### src/rtl/gavgpool_sched_if.sv
// Handshake bundle for the shared pooling scheduler: per-channel sample
// streams on the request side, one tagged result stream on the output side.
interface gavgpool_sched_if #(
    parameter int DATA_WIDTH = 12,
    parameter int NUM_CH     = 4
);
    localparam int CH_WIDTH = $clog2(NUM_CH);

    logic [NUM_CH-1:0]            ch_valid_in;
    logic [NUM_CH-1:0]            ch_ready_in;
    logic [NUM_CH*DATA_WIDTH-1:0] ch_data_in;
    logic                         out_ready;
    logic                         out_valid;
    logic [DATA_WIDTH-1:0]        out_data;
    logic [CH_WIDTH-1:0]          out_ch;

    modport master (
        output ch_valid_in, ch_data_in, out_ready,
        input  ch_ready_in, out_valid, out_data, out_ch
    );

    modport slave (
        input  ch_valid_in, ch_data_in, out_ready,
        output ch_ready_in, out_valid, out_data, out_ch
    );
endinterface

### src/rtl/gavgpool_sched.sv
// Round-robin scheduler sharing one global-average-pooling datapath among
// NUM_CH channels; each grant covers one full window, result tagged by channel.
module gavgpool_sched #(
    parameter int DATA_WIDTH = 12,
    parameter int POOL_SIZE  = 256,
    parameter int NUM_CH     = 4
) (
    input  logic             clk,
    input  logic             rst,
    gavgpool_sched_if.slave  bus
);
    localparam int CH_WIDTH  = $clog2(NUM_CH);
    localparam int SHIFT     = $clog2(POOL_SIZE);
    localparam int ACC_WIDTH = DATA_WIDTH + SHIFT;
    localparam int CNT_WIDTH = SHIFT;

    typedef enum logic {
        IDLE,
        POOL
    } state_t;

    state_t                 state_reg;
    logic [CH_WIDTH-1:0]    grant_reg;
    logic [CH_WIDTH-1:0]    last_grant_reg;
    logic [CNT_WIDTH-1:0]   count_reg;
    logic [ACC_WIDTH-1:0]   acc_reg;
    logic                   out_valid_reg;
    logic [DATA_WIDTH-1:0]  out_data_reg;
    logic [CH_WIDTH-1:0]    out_ch_reg;

    logic [DATA_WIDTH-1:0]  sample_arr [NUM_CH];
    logic [NUM_CH-1:0]      ready_vec;
    logic                   final_sample;
    logic                   slot_free;
    logic                   grant_ready;
    logic                   accept;
    logic [DATA_WIDTH-1:0]  sample;
    logic [ACC_WIDTH-1:0]   sum_next;
    logic                   any_req;
    logic [CH_WIDTH-1:0]    next_grant;

    genvar gi;
    generate
        for (gi = 0; gi < NUM_CH; gi++) begin : g_unpack
            assign sample_arr[gi] = bus.ch_data_in[gi*DATA_WIDTH +: DATA_WIDTH];
        end
    endgenerate

    // The last sample of a window is only taken when the result register can
    // accept the new mean in the same cycle, so no result is ever overwritten.
    assign final_sample = (count_reg == CNT_WIDTH'(POOL_SIZE - 1));
    assign slot_free    = !out_valid_reg || bus.out_ready;
    assign grant_ready  = (state_reg == POOL) && (!final_sample || slot_free);

    generate
        for (gi = 0; gi < NUM_CH; gi++) begin : g_ready
            assign ready_vec[gi] = grant_ready && (grant_reg == CH_WIDTH'(gi));
        end
    endgenerate

    assign bus.ch_ready_in = ready_vec;
    assign sample          = sample_arr[grant_reg];
    assign accept          = grant_ready && bus.ch_valid_in[grant_reg];
    assign sum_next        = acc_reg + ACC_WIDTH'(sample);
    assign any_req         = |bus.ch_valid_in;

    // Round-robin pick: lowest requester above last_grant, else lowest overall.
    always_comb begin
        logic [CH_WIDTH-1:0] hi_idx;
        logic [CH_WIDTH-1:0] lo_idx;
        logic                hi_found;
        hi_idx   = '0;
        lo_idx   = '0;
        hi_found = 1'b0;
        for (int i = NUM_CH - 1; i >= 0; i--) begin
            if (bus.ch_valid_in[i]) begin
                lo_idx = CH_WIDTH'(i);
                if (i > int'(last_grant_reg)) begin
                    hi_idx   = CH_WIDTH'(i);
                    hi_found = 1'b1;
                end
            end
        end
        next_grant = hi_found ? hi_idx : lo_idx;
    end

    always_ff @(posedge clk) begin
        if (rst) begin
            state_reg      <= IDLE;
            grant_reg      <= '0;
            last_grant_reg <= CH_WIDTH'(NUM_CH - 1);
            count_reg      <= '0;
            acc_reg        <= '0;
            out_valid_reg  <= 1'b0;
            out_data_reg   <= '0;
            out_ch_reg     <= '0;
        end else begin
            // A result loaded below in the same cycle overrides this clear.
            if (out_valid_reg && bus.out_ready) begin
                out_valid_reg <= 1'b0;
            end
            case (state_reg)
                IDLE: begin
                    if (any_req) begin
                        grant_reg      <= next_grant;
                        last_grant_reg <= next_grant;
                        acc_reg        <= '0;
                        count_reg      <= '0;
                        state_reg      <= POOL;
                    end
                end
                POOL: begin
                    if (accept) begin
                        if (final_sample) begin
                            out_data_reg  <= sum_next[ACC_WIDTH-1:SHIFT];
                            out_ch_reg    <= grant_reg;
                            out_valid_reg <= 1'b1;
                            acc_reg       <= '0;
                            count_reg     <= '0;
                            state_reg     <= IDLE;
                        end else begin
                            acc_reg   <= sum_next;
                            count_reg <= count_reg + CNT_WIDTH'(1);
                        end
                    end
                end
                default: state_reg <= IDLE;
            endcase
        end
    end

    assign bus.out_valid = out_valid_reg;
    assign bus.out_data  = out_data_reg;
    assign bus.out_ch    = out_ch_reg;
endmodule

### src/flat_wrapper.sv
// flat-port wrapper written by rule: the top's interface ports become plain ports
module gavgpool_sched_flat 
#(
    parameter int DATA_WIDTH = 12,
    parameter int POOL_SIZE  = 256,
    parameter int NUM_CH     = 4
)
  (clk, rst, bus_ch_valid_in, bus_ch_data_in, bus_out_ready, bus_ch_ready_in, bus_out_valid, bus_out_data, bus_out_ch);
  gavgpool_sched_if #(.DATA_WIDTH(DATA_WIDTH), .NUM_CH(NUM_CH)) bus_i ();
  input  logic clk;
  input  logic rst;
  input wire logic [$bits(bus_i.ch_valid_in)-1:0] bus_ch_valid_in;
  input wire logic [$bits(bus_i.ch_data_in)-1:0] bus_ch_data_in;
  input wire logic [$bits(bus_i.out_ready)-1:0] bus_out_ready;
  output wire logic [$bits(bus_i.ch_ready_in)-1:0] bus_ch_ready_in;
  output wire logic [$bits(bus_i.out_valid)-1:0] bus_out_valid;
  output wire logic [$bits(bus_i.out_data)-1:0] bus_out_data;
  output wire logic [$bits(bus_i.out_ch)-1:0] bus_out_ch;
  assign bus_i.ch_valid_in = bus_ch_valid_in;
  assign bus_i.ch_data_in = bus_ch_data_in;
  assign bus_i.out_ready = bus_out_ready;
  assign bus_ch_ready_in = bus_i.ch_ready_in;
  assign bus_out_valid = bus_i.out_valid;
  assign bus_out_data = bus_i.out_data;
  assign bus_out_ch = bus_i.out_ch;
  gavgpool_sched #(.DATA_WIDTH(DATA_WIDTH), .POOL_SIZE(POOL_SIZE), .NUM_CH(NUM_CH)) u_core (.clk(clk), .rst(rst), .bus(bus_i));
endmodule
### config.mk
export PLATFORM = asap7
export DESIGN_NAME = gavgpool_sched_flat
export DESIGN_NICKNAME = d
export VERILOG_FILES = /design/src/rtl/gavgpool_sched_if.sv /design/src/rtl/gavgpool_sched.sv /design/src/flat_wrapper.sv
export SDC_FILE = /design/constraint.sdc
export NUM_CORES = 1
export LEC_CHECK = 0
export ABC_AREA = 1
export BUFFER_PORTS_ARGS = -buffer_cell BUFx2_ASAP7_75t_R
export CORE_ASPECT_RATIO = 0.75
export CORE_MARGIN = 1
export CORE_UTILIZATION = 50
export CORNER = TC
export CTS_BUF_LIST = BUFx16f_ASAP7_75t_R
export CTS_CLUSTER_SIZE = 14
export DETAILED_ROUTE_END_ITERATION = 6
export GPL_ROUTABILITY_DRIVEN = 0
export GPL_TIMING_DRIVEN = 0
export PLACE_DENSITY = 0.76
export SLEW_MARGIN = 5
export SYNTH_ARGS = -nofsm -noshare
export SYNTH_HDL_FRONTEND = slang
export SYNTH_SLANG_ARGS = --single-unit
### constraint.sdc
# times in ps, capacitances in fF
create_clock -name clk -period 420 [get_ports clk]
set_clock_uncertainty 15 [all_clocks]
set_input_delay 84 -clock clk [delete_from_list [all_inputs] [get_ports clk]]
set_output_delay 84 -clock clk [all_outputs]
set_load 1 [all_outputs]
Word level (Yosys, flattened, before mapping)
Cells that the tools add are included.

Register bits after elaboration: 48. Output and inout port bits: 19. Logic and storage cells: 77. Bits of input ports: 55.

Mux-type cells: 38. Equal/unequal tests: 6. Bitwise gates (word level): 2. Magnitude comparators: 5. Reductions and logical operators: 16. Add/subtract/negate cells: 2.

Operator list (count): $mux W20 (3); $pmux W20 S2 (1); $bmux W12 S2 (1); $mux W12 (2); $mux W8 (3); $mux W2 (11); $add A20 B12 Y20 (1); $pmux W8 S2 (1); $mux W1 (14); $add A8 B1 Y8 const B (1); $eq A8 B8 Y1 const B (1); $logic_and A1 B1 Y1 (7); $eq A2 B2 Y1 const B (2); $gt A2 B2 Y1 const A (2); $reduce_and A2 Y1 (2); $reduce_or A4 Y1 (1); $ge A3 B3 Y1 const B (1); $lt A2 B3 Y1 const B (1); $not A2 Y3 (1); $reduce_and A3 Y1 (1); $bmux W1 S2 (1); $eq A2 B1 Y1 const B (1); $gt A1 B2 Y1 const A (1); $logic_not A1 Y1 (2); other kinds (6) (7).

Logic depth before layout (Yosys ltp)
Gate-level depths: netlist (run 1).

Depth in word-level cells: 8. Mapped depth: 17. Depth with buffers taken out: 15.

Worst setup path after synthesis (run 1)
Ideal clock, no wire load.

Path kind: reg-to-reg. Start point: reg u_core.grant_reg[0]. End point: reg u_core.acc_reg[15]. Buffers on the path: 2. Cell stages (with the launch flop): 16. Library setup time: 21.5 ps. Required time: 383.5 ps. Setup slack: -3.2 ps. Arrival time: 386.7 ps. Clock period less this slack: 423.2 ps. Cell sequence: DFFHQNx1 > BUFx12f > BUFx6f > NOR2x1 > AOI22x1 > AOI21x1 > INVx1 > FAx1 > NAND3x1 > OAI21x1 > AOI21x1 > NOR2x1 > OAI21x1 > XOR2x1 > NAND2x1 > AOI21x1.

Cells in the longest elaborated chain, start to end: 8. Elaborated cells between the ends (all ways): 13. Classes of those cells: add/sub (1); eq/ne (1); mux (8); bitwise (1); reduce/logical (2).

RTL lines: from (decl) (line gavgpool_sched.sv:23) `logic [CH_WIDTH-1:0] grant_reg;`; from (signal assigned) (line gavgpool_sched.sv:105) `grant_reg <= next_grant;`; $not A2 Y3 (not written as such) (line gavgpool_sched.sv:62) `assign sample = sample_arr[grant_reg];`; $bmux W12 S2 (line gavgpool_sched.sv:62); $mux W12 (not written as such) (2 in a row) (line gavgpool_sched.sv:62); $add A20 B12 Y20 (line gavgpool_sched.sv:64) `assign sum_next = acc_reg + ACC_WIDTH'(sample);`; $mux W20 (line gavgpool_sched.sv:114) `if (final_sample) begin`; $mux W20 (line gavgpool_sched.sv:113) `if (accept) begin`; $pmux W20 S2 (line gavgpool_sched.sv:102) `case (state_reg)`; to (signal assigned) (line gavgpool_sched.sv:122) `acc_reg <= sum_next;`; to (decl) (line gavgpool_sched.sv:26) `logic [ACC_WIDTH-1:0] acc_reg;`.

Parallel ways exist; a longest one is shown, timed or not. The select of a mux whose other input is x is not followed. A chain may end at the register's enable or synchronous reset.

Worst setup path in the final report (run 1)
Ends and elaborated chain as after synthesis.

==> results of run 1 <==
==> synth_stat cells, drive strengths merged <==
library cell	number
AO22	1
XOR2	14
XNOR2	2
NAND3	8
NAND2	93
OA21	13
INV	88
DFFHQN	48
NOR3	10
AND2	17
AO221	1
AO21	32
AOI22	7
OR3	4
OA211	2
NOR2	70
AOI211	3
FA	1
AOI21	50
AND3	4
OAI21	44
AND4	2
BUF	18
OAI22	5
==> power groups by stage <==
stage	sequential [mW]	clock [mW]	combinational, mW
2_1_floorplan	0.153	0	0.134
3_3_place_gp	0.153	0	0.157
3_5_place_dp	0.154	0	0.159
4_1_cts	0.150	0.141	0.170
5_1_grt	0.150	0.145	0.204
6_report	0.150	0.139	0.196
==> through the flow <==
stage | hold WS [ps] | setup WS [ps]
final | 36.49 | -6.196
after global routing | 38.85 | -20.66
after CTS | 36.78 | -6.242
after detailed placement | 36.64 | -45.15
after global placement | 36.71 | -30.57
after floorplan | 35.14 | 0.4641
==> path summary, 6_finish.rpt <==
kind                      startpoint                       to  slack, ps
max              u_core.grant_reg[0]       u_core.acc_reg[15]         -6
min          u_core.bus.out_data[11]  u_core.bus.out_data[11]         36
max reg2reg      u_core.grant_reg[0]       u_core.acc_reg[15]         -6
min reg2reg  u_core.bus.out_data[11]  u_core.bus.out_data[11]         36
==> layout make-up <==
cell class	count	area [sq um]
tap	70	2.041
inverter	88	4.141
timing repair buffer	138	11.24
buffer	18	2.347
clock buffer	5	1.604
fill	636	43.30
multi-input combinational	383	41.60
sequential	48	14.00
clock inverter	2	0.1604
==> cell families after synthesis <==
kind of cell,after synthesis,share of synthesized area
adders and majority gates,1,0.003335
buffers and inverters,106,0.09957
and+or+nand+nor,208,0.3337
xor gates and xnor gates,16,0.04240
DFF,48,0.2287
AOI/OAI and AO/OA,158,0.2923
==> metal layers <==
metal	part of all wire	global-route usage	wire length (um)
M5	0.030	0.02567	41
M3	0.48	0.1919	661
M4	0.093	0.02569	127
M2	0.39	0.2307	540
M6	0	0	0
M7	0	0	0
==> what timing repair did <==
action	in CTS	in global routing
hold buffers	0	0
endpoints found under the setup margin	39	22
resized for setup	8	14
pin swaps	18	49
setup buffers	23	42
==> results.yml, run 1 <==
run_status:
  status: "complete, but fails checks"
  failed_checks: "negative setup slack"
die:
  initial_core_util: 0.5082
  pin_count: 74
  die_area_sq_um: 171.1
  core_sq_um: 120.4
  die_width_um: 14.78
  rows: 35
  die_h_um: 11.58
power_and_ir_drop:
  vdd_drop_max_mv: 2.520
  p_per_area_nw_per_um2: 6295
  pwr-share-comb: 0.404
  p_leak_nw: 72.33
  clkPwrFrac: 0.287
  p_total_mw: 0.4855
  netSwitchingPower_mw: 0.1678
  p_sw_frac: 0.3455
  sequentialPowerShare: 0.309
  power.internal_mw: 0.3177
worst_setup_path:
  cp-start-kind: "register"
  worstPathCellList: "BUFx12 -> BUFx3 -> NAND2x1 -> AOI21x1 -> NOR2x1 -> XOR2x2 -> INVx1 -> NAND2x1 -> NOR2x1 -> NAND2x1 -> NOR2x1 -> OAI21x1 -> XOR2x1 -> NAND2x1 -> AOI21x1"
  crit_top_cell: "NAND2x1"
  cpMaxStageDelayCell: "DFFHQNx1"
  cp-end-kind: "register"
  worst-path-buf-inv: 3
  worstSetupPathDepth: 15
  r2r_cells: 15
  arrival_ps: 437
  slowest_delay_ps: 53
  critPathRequiredTime_ps: 431
  critPathKind: "register to register"
  crit_family: "simple AND/OR/NAND/NOR gates"
  crit_fanout: 8
final_layout:
  area_growth_pct: 26.01
  nets: 738
  drive_above_1_share: 0.3504
  antenna_cells: 0
  fin_util: 0.6404
  largest_register_ffs: 20
  final_cell_mix: "84 x NAND2x1, 80 x INVx1, 74 x BUFx2"
  fin_area_sq_um: 77.13
  final_common_cell: "NAND2x1"
  final_cells: 752
drt:
  post-route-drc-count: 0
  wirelength_um: 1371
  vias: 4879
  via_per_inst: 6.488
  ant_nets: 0
  wl_per_cell_um: 1.823
  dr.first_iter.drc_count: 104
  dr.pass1.iters: 3
yosys:
  netlist.area_leader.share: 0.2287
  ys_warn_count: 1
  syn_inst: 537
  ys_seq_area_frac: 0.2287
  syn_avg_cell_area_sq_um: 0.1140
  synth_area_leaders: "DFFHQNx1 23%, NAND2x1 12%, AOI21x1 9.5%"
  synth_cell_types: 38
  yosysTopAreaCell: "DFFHQNx1"
  ys_seq_elements: 48
  syn-num-nets: 593
  synth.cell_area_sq_um: 61.21
sta:
  rsz0062_at_grt: "true"
  final-setup-viol-count: 4
  hold_viol_final: 0
  timing.slew.headroom: 0.7478
  fin_crit_ps: 426.2
  maxSlewViolCount: 0
  tns_ps: -15.51
  worst_pin_slew_ps: 80.69
  fin_ws_ps: -6.196
  max_freq_mhz: 2346
  fin_crit_sh: 1.015
placed_design:
  place_hpwl_um: 1048
  portBuffers: 73
  dp.cells: 680
  placed_area_sq_um: 68.63
cts:
  clk_pin_slew_ps: 12
  cts_tree: "built"
  cts_buffers: 5
  clk_path_buf_depth: 2
  cts.sinks: 48
  clock_latency_ps: 42
  htree_levels: 2
  cts_root_buf: "BUFx16f"
global_routing:
  grt_use_total: 0.09727
  grt_pass1_vias: 4696
  grt_pass1_wl_um: 2148
  overflow: 0
  grt_max_degree: 15
flow_run:
  max_cap_viol_count: 0
worst_hold_path:
  hp-class: "register to register"
  hold_depth: 1
Note: power is estimated with default switching activity, not from simulation.
==> run 2, diff against run 1 <==
- BUFFER_PORTS_ARGS: -buffer_cell BUFx2_ASAP7_75t_R -> default
- DONT_BUFFER_PORTS: default -> 1
- PLACE_DENSITY: 0.76 -> 0.7
==> run 2 against run 1 <==
Effect of this change: the run still ends with negative setup slack unresolved; highest routed layer unchanged; largest cell class unchanged; critical path type unchanged; non-clock buffer count down 78; cell count down 10%; sequential share of layout area up 1.3 points.
==> results.yml, run 2 (same netlist as run 1, synthesis figures left out) <==
worst_setup_path:
  slowest_delay_ps: 52
  worstPathCellList: "BUFx12 -> INVx11 -> BUFx12f -> NAND2x2 -> AO21x1 -> NAND2x1 -> INVx1 -> FAx1 -> NAND3x1 -> OAI21x1 -> AOI21x1 -> NOR2x1 -> BUFx3 -> NOR2x1 -> XOR2x2 -> NAND2x1 -> AOI21x1"
  reg2reg_from: "u_core.grant_reg[0]"
  arrival_ps: 438
  critPathRequiredTime_ps: 432
  rrSetupSlack_ps: -6
  cp-start-kind: "register"
  crit_fanout: 8
  r2r_cells: 17
  cpMaxStageDelayCell: "DFFHQNx1"
  timing.rr.end: "u_core.acc_reg[14]"
  cp-end-kind: "register"
  critPathKind: "register to register"
drt:
  vias: 4575
  dr.pass1.iters: 2
  wl_m2_um: 535
  post-route-drc-count: 0
  ant_nets: 0
  wl_per_cell_um: 1.910
  dr.first_iter.drc_count: 53
  dr_wl_m4_um: 115
  m3_length_um: 592
  via_per_inst: 6.778
  wirelength_um: 1289
flow_run:
  max_cap_viol_count: 0
sta:
  max_freq_mhz: 2349
  fin_crit_sh: 1.014
  worst_pin_slew_ps: 70.60
  final-setup-viol-count: 3
  maxSlewViolCount: 0
  fin_crit_ps: 425.8
  tns_ps: -10.20
  hold_viol_final: 0
  fin_ws_ps: -5.761
  rsz0062_at_grt: "true"
  timing.slew.headroom: 0.7794
worst_hold_path:
  hold_path_end: "u_core.bus.out_data[4]"
  min_from: "u_core.bus.out_data[4]"
  hp-class: "register to register"
  hold_depth: 1
die:
  initial_core_util: 0.5082
  die_area_sq_um: 171.1
  core_sq_um: 120.4
  rows: 35
  pin_count: 74
  die_width_um: 14.78
  die_h_um: 11.58
final_layout:
  area_growth_pct: 17.51
  antenna_cells: 0
  final_cell_mix: "81 x INVx1, 79 x NAND2x1, 62 x NOR2x1"
  largest_register_ffs: 20
  final_common_cell: "INVx1"
  drive_above_1_share: 0.2694
  final_cells: 675
  nets: 660
  fin_area_sq_um: 71.92
  fin_util: 0.5972
cts:
  htree_levels: 2
  clock_latency_ps: 42
  cts.sinks: 48
  clk_path_buf_depth: 2
  cts_root_buf: "BUFx16f"
  ctsHoldBuffers: 0
  clk_pin_slew_ps: 13
  cts_tree: "built"
  cts_buffers: 5
global_routing:
  grt_use_total: 0.09233
  grt_max_degree: 17
  grt_pass1_vias: 4369
  overflow: 0
  grt_pass1_wl_um: 2030
run_status:
  status: "complete, but fails checks"
  failed_checks: "negative setup slack"
placed_design:
  dp.cells: 607
  place_hpwl_um: 1008
  placed_area_sq_um: 63.31
  portBuffers: 0
power_and_ir_drop:
  vdd_drop_max_mv: 2.264
  p_total_mw: 0.4768
  p_per_area_nw_per_um2: 6629
  p_leak_nw: 66.14
==> run 2: changes by cell type in the layout (fill, tap and decap cells not counted), sizes merged <==
cell,delta
CKINVDC,+1
BUF,-78
==> run 2: worst max path at each step <==
stage / depth (start not counted) / endpoint / startpoint
final: 17 / u_core.acc_reg[14] / u_core.grant_reg[0]
after floorplan: 15 / u_core.acc_reg[15] / u_core.grant_reg[0]
after global placement: 15 / u_core.acc_reg[15] / u_core.grant_reg[0]
after global routing: 17 / u_core.acc_reg[14] / u_core.grant_reg[0]
after detailed placement: 15 / u_core.acc_reg[15] / u_core.grant_reg[0]
after CTS: 15 / u_core.acc_reg[15] / u_core.grant_reg[0]
==> run 2: worst max-delay path: cells and delay by family (launching register included) <==
kind,cells,cell delay [ps]
fa+ha+maj,1,33
flops,1,52
xor+xnor,1,38
simple gates,6,86
compound gates,4,80
buf+inv,5,101
==> run 2: per-layer routing <==
layer | global-route usage | vias up | part of all wire
M1 | - | 1841 | -
M6 | 0 | 0 | 0
M7 | 0 | - | 0
M3 | 0.1762 | 220 | 0.46
M2 | 0.2238 | 2462 | 0.42
M4 | 0.02569 | 52 | 0.089
M5 | 0.02518 | 0 | 0.036
==> run 2: per-stage QoR <==
| step | setup slack [ps] | hold slack (ps) |
|---|---|---|
| 6_report | -5.761 | 36.74 |
| 5_1_grt | -21.67 | 39.65 |
| 4_1_cts | -4.690 | 37.22 |
| 3_5_place_dp | -34.19 | 37.10 |
| 3_3_place_gp | -31.14 | 36.71 |
| 2_1_floorplan | 0.4641 | 35.14 |
==> run 2: timing repair <==
action | in CTS | in global routing
pin swaps | 29 | 44
gates resized for setup | 13 | 10
setup buffers | 26 | 33
gates cloned | 1 | 0
endpoints found under the setup margin | 38 | 30
==> run 2: layout make-up <==
class                      instances  area (sq um)
clock inverter                     3        0.4666
sequential                        48         14.00
timing repair buffer              60         5.526
clock buffer                       5         1.604
inverter                          88         4.126
multi-input combinational        383         41.70
tap                               70         2.041
fill                             667         48.51
buffer                            18         2.464
==> run 2: report_power, final <==
part,internal [mW],switching (mW)
Clock,0.0860,0.0580
Sequential,0.144,0.00547
Combinational,0.0814,0.102
==> run 3, diff against run 2 <==
- clock period: 420 -> 390 ps (I/O delays scaled with it)
==> run 3 against run 2 <==
Effect of this change: the run still ends with negative setup slack unresolved; sequential share of layout area down 0.82 points; flip-flop and latch count unchanged; fmax up 2.0%; critical path depth unchanged; via count up 3.6%; clock power up 4%; first-iteration DRC count up 62%; routed wire length up 5.7%; combinational power up 17%; critical path type unchanged; highest routed layer unchanged.
==> results.yml, run 3 (same netlist as run 1, synthesis figures left out) <==
run_status:
  status: "complete, but fails checks"
  failed_checks: "negative setup slack"
worst_setup_path:
  arrival_ps: 429
  crit_fanout: 8
  cp-start-kind: "register"
  critPathKind: "register to register"
  critPathRequiredTime_ps: 402
  timing.rr.end: "u_core.acc_reg[14]"
  cp-end-kind: "register"
  r2r_cells: 17
  rrSetupSlack_ps: -27
  cp-startpoint: "u_core.grant_reg[0]"
  reg2reg_from: "u_core.grant_reg[0]"
  endpoint: "u_core.acc_reg[14]"
placed_design:
  dp.cells: 607
  place_hpwl_um: 999.3
  portBuffers: 0
final_layout:
  final_cell_mix: "78 x INVx1, 76 x NAND2x1, 65 x BUFx3"
  area_growth_pct: 22.70
  largest_register_ffs: 20
  n_fill_cell: 627
  nets: 680
  drive_above_1_share: 0.3109
  multi_input_area_sq_um: 42.34
  final_cells: 694
  antenna_cells: 0
  regArea_sq_um: 14.00
  final_common_cell: "INVx1"
drt:
  via_per_inst: 6.831
  wl_per_cell_um: 1.964
  dr.first_iter.drc_count: 86
  vias: 4741
  dr.pass1.iters: 3
  ant_nets: 0
  post-route-drc-count: 0
  wirelength_um: 1363
die:
  die_h_um: 11.58
  rows: 35
  pin_count: 74
  die_area_sq_um: 171.1
  core_sq_um: 120.4
  die_width_um: 14.78
  initial_core_util: 0.5082
sta:
  max_freq_mhz: 2395
  fin_crit_sh: 1.070
  worst_pin_slew_ps: 76.90
  hold_viol_final: 0
  rsz0062_at_grt: "true"
  fin_ws_ps: -27.47
  whs_ps: 36.74
  timing.slew.headroom: 0.7597
  maxSlewViolCount: 0
  fin_crit_ps: 417.5
  final-setup-viol-count: 30
power_and_ir_drop:
  sequentialPowerShare: 0.306
  p_per_area_nw_per_um2: 7013
  power.internal_mw: 0.3444
  p_sw_frac: 0.3460
  vdd_drop_max_mv: 2.594
  p_leak_nw: 72.90
  clkPwrFrac: 0.286
  pwr-share-comb: 0.408
  netSwitchingPower_mw: 0.1822
global_routing:
  overflow: 0
  grt_max_degree: 15
  grt_pass1_wl_um: 2091
  grt_pass1_vias: 4455
  grt_use_total: 0.09513
cts:
  cts_buffers: 5
  clk_pin_slew_ps: 12
  ctsHoldBuffers: 0
  cts_root_buf: "BUFx16f"
  htree_levels: 2
  cts_tree: "built"
  cts.sinks: 48
  clk_path_buf_depth: 2
  clock_latency_ps: 42
flow_run:
  max_cap_viol_count: 0
worst_hold_path:
  min_from: "u_core.bus.out_data[8]"
  hp-class: "register to register"
## run 3: cell types whose count changed in the layout (fill, tap and decap cells not counted), sizes merged
cell,before,now
CKINVDC,1,0
BUF,83,103
## run 3: stage by stage
step	utilization	setup WS, ps	area, sq um	TNS [ps]	power, mW
6_report	0.6236	-27.47	75.10	-466.6	0.5267
4_1_cts	0.5960	-31.70	71.78	-328.3	0.5080
5_1_grt	0.6236	-43.89	75.10	-912.9	0.5397
3_5_place_dp	0.5295	-61.85	63.77	-1511	0.3268
3_3_place_gp	0.5295	-57.89	63.77	-1288	0.3251
2_1_floorplan	-	-25.27	61.73	-221.5	0.3113
## run 3: what timing repair did
item                                    4_1_cts  5_1_grt
setup buffers                                55       23
cloned                                        1        2
endpoints found under the setup margin       48       40
resized for setup                            23       20
pin swaps                                    65       60
## run 3: how the worst min path moves through the flow
stage | endpoint | slack, ps | depth (start not counted)
after floorplan | u_core.bus.out_data[10] | 35 | 1
after global placement | u_core.bus.out_data[11] | 37 | 1
after detailed placement | u_core.bus.out_data[11] | 37 | 1
after CTS | u_core.bus.out_data[4] | 37 | 1
after global routing | u_core.bus.out_valid | 37 | 2
final | u_core.bus.out_data[8] | 37 | 1
## run 3: cell type report
cell class	instances	area share
clock buffer	5	0.02136
clock inverter	2	0.002136
sequential	48	0.1864
inverter	88	0.05572
tap	70	0.02718
timing repair buffer	80	0.1048
multi-input combinational	383	0.5638
buffer	18	0.03863
## run 3: routing by layer
metal | wire, um | vias to the layer above | track usage
M1 | - | 1880 | -
M2 | 565 | 2553 | 0.2348
M3 | 616 | 256 | 0.1802
M4 | 127 | 52 | 0.02475
M5 | 53 | 0 | 0.02518
M6 | 0 | 0 | 0
M7 | 0 | - | 0
## run 3: worst max-delay path, cell delays in order (launching register included)
cell      delay (ps)
DFFHQNx1          52
BUFx12            35
INVx11            12
BUFx12f           19
NAND2x2            7
AO21x1            27
NAND2x1           19
INVx2             11
FAx1              32
NAND3x1           17
OAI21x1           19
AOI21x1           18
NOR2x1            20
BUFx3             21
NOR2x1             9
XOR2x2            38
NAND2x1           11
AOI21x1           13
## run 3: power groups by stage
stage | clock [mW] | combinational, mW | sequential [mW]
6_report | 0.150 | 0.215 | 0.161
5_1_grt | 0.156 | 0.223 | 0.161
4_1_cts | 0.151 | 0.196 | 0.161
3_5_place_dp | 0 | 0.161 | 0.165
3_3_place_gp | 0 | 0.160 | 0.165
2_1_floorplan | 0 | 0.147 | 0.165
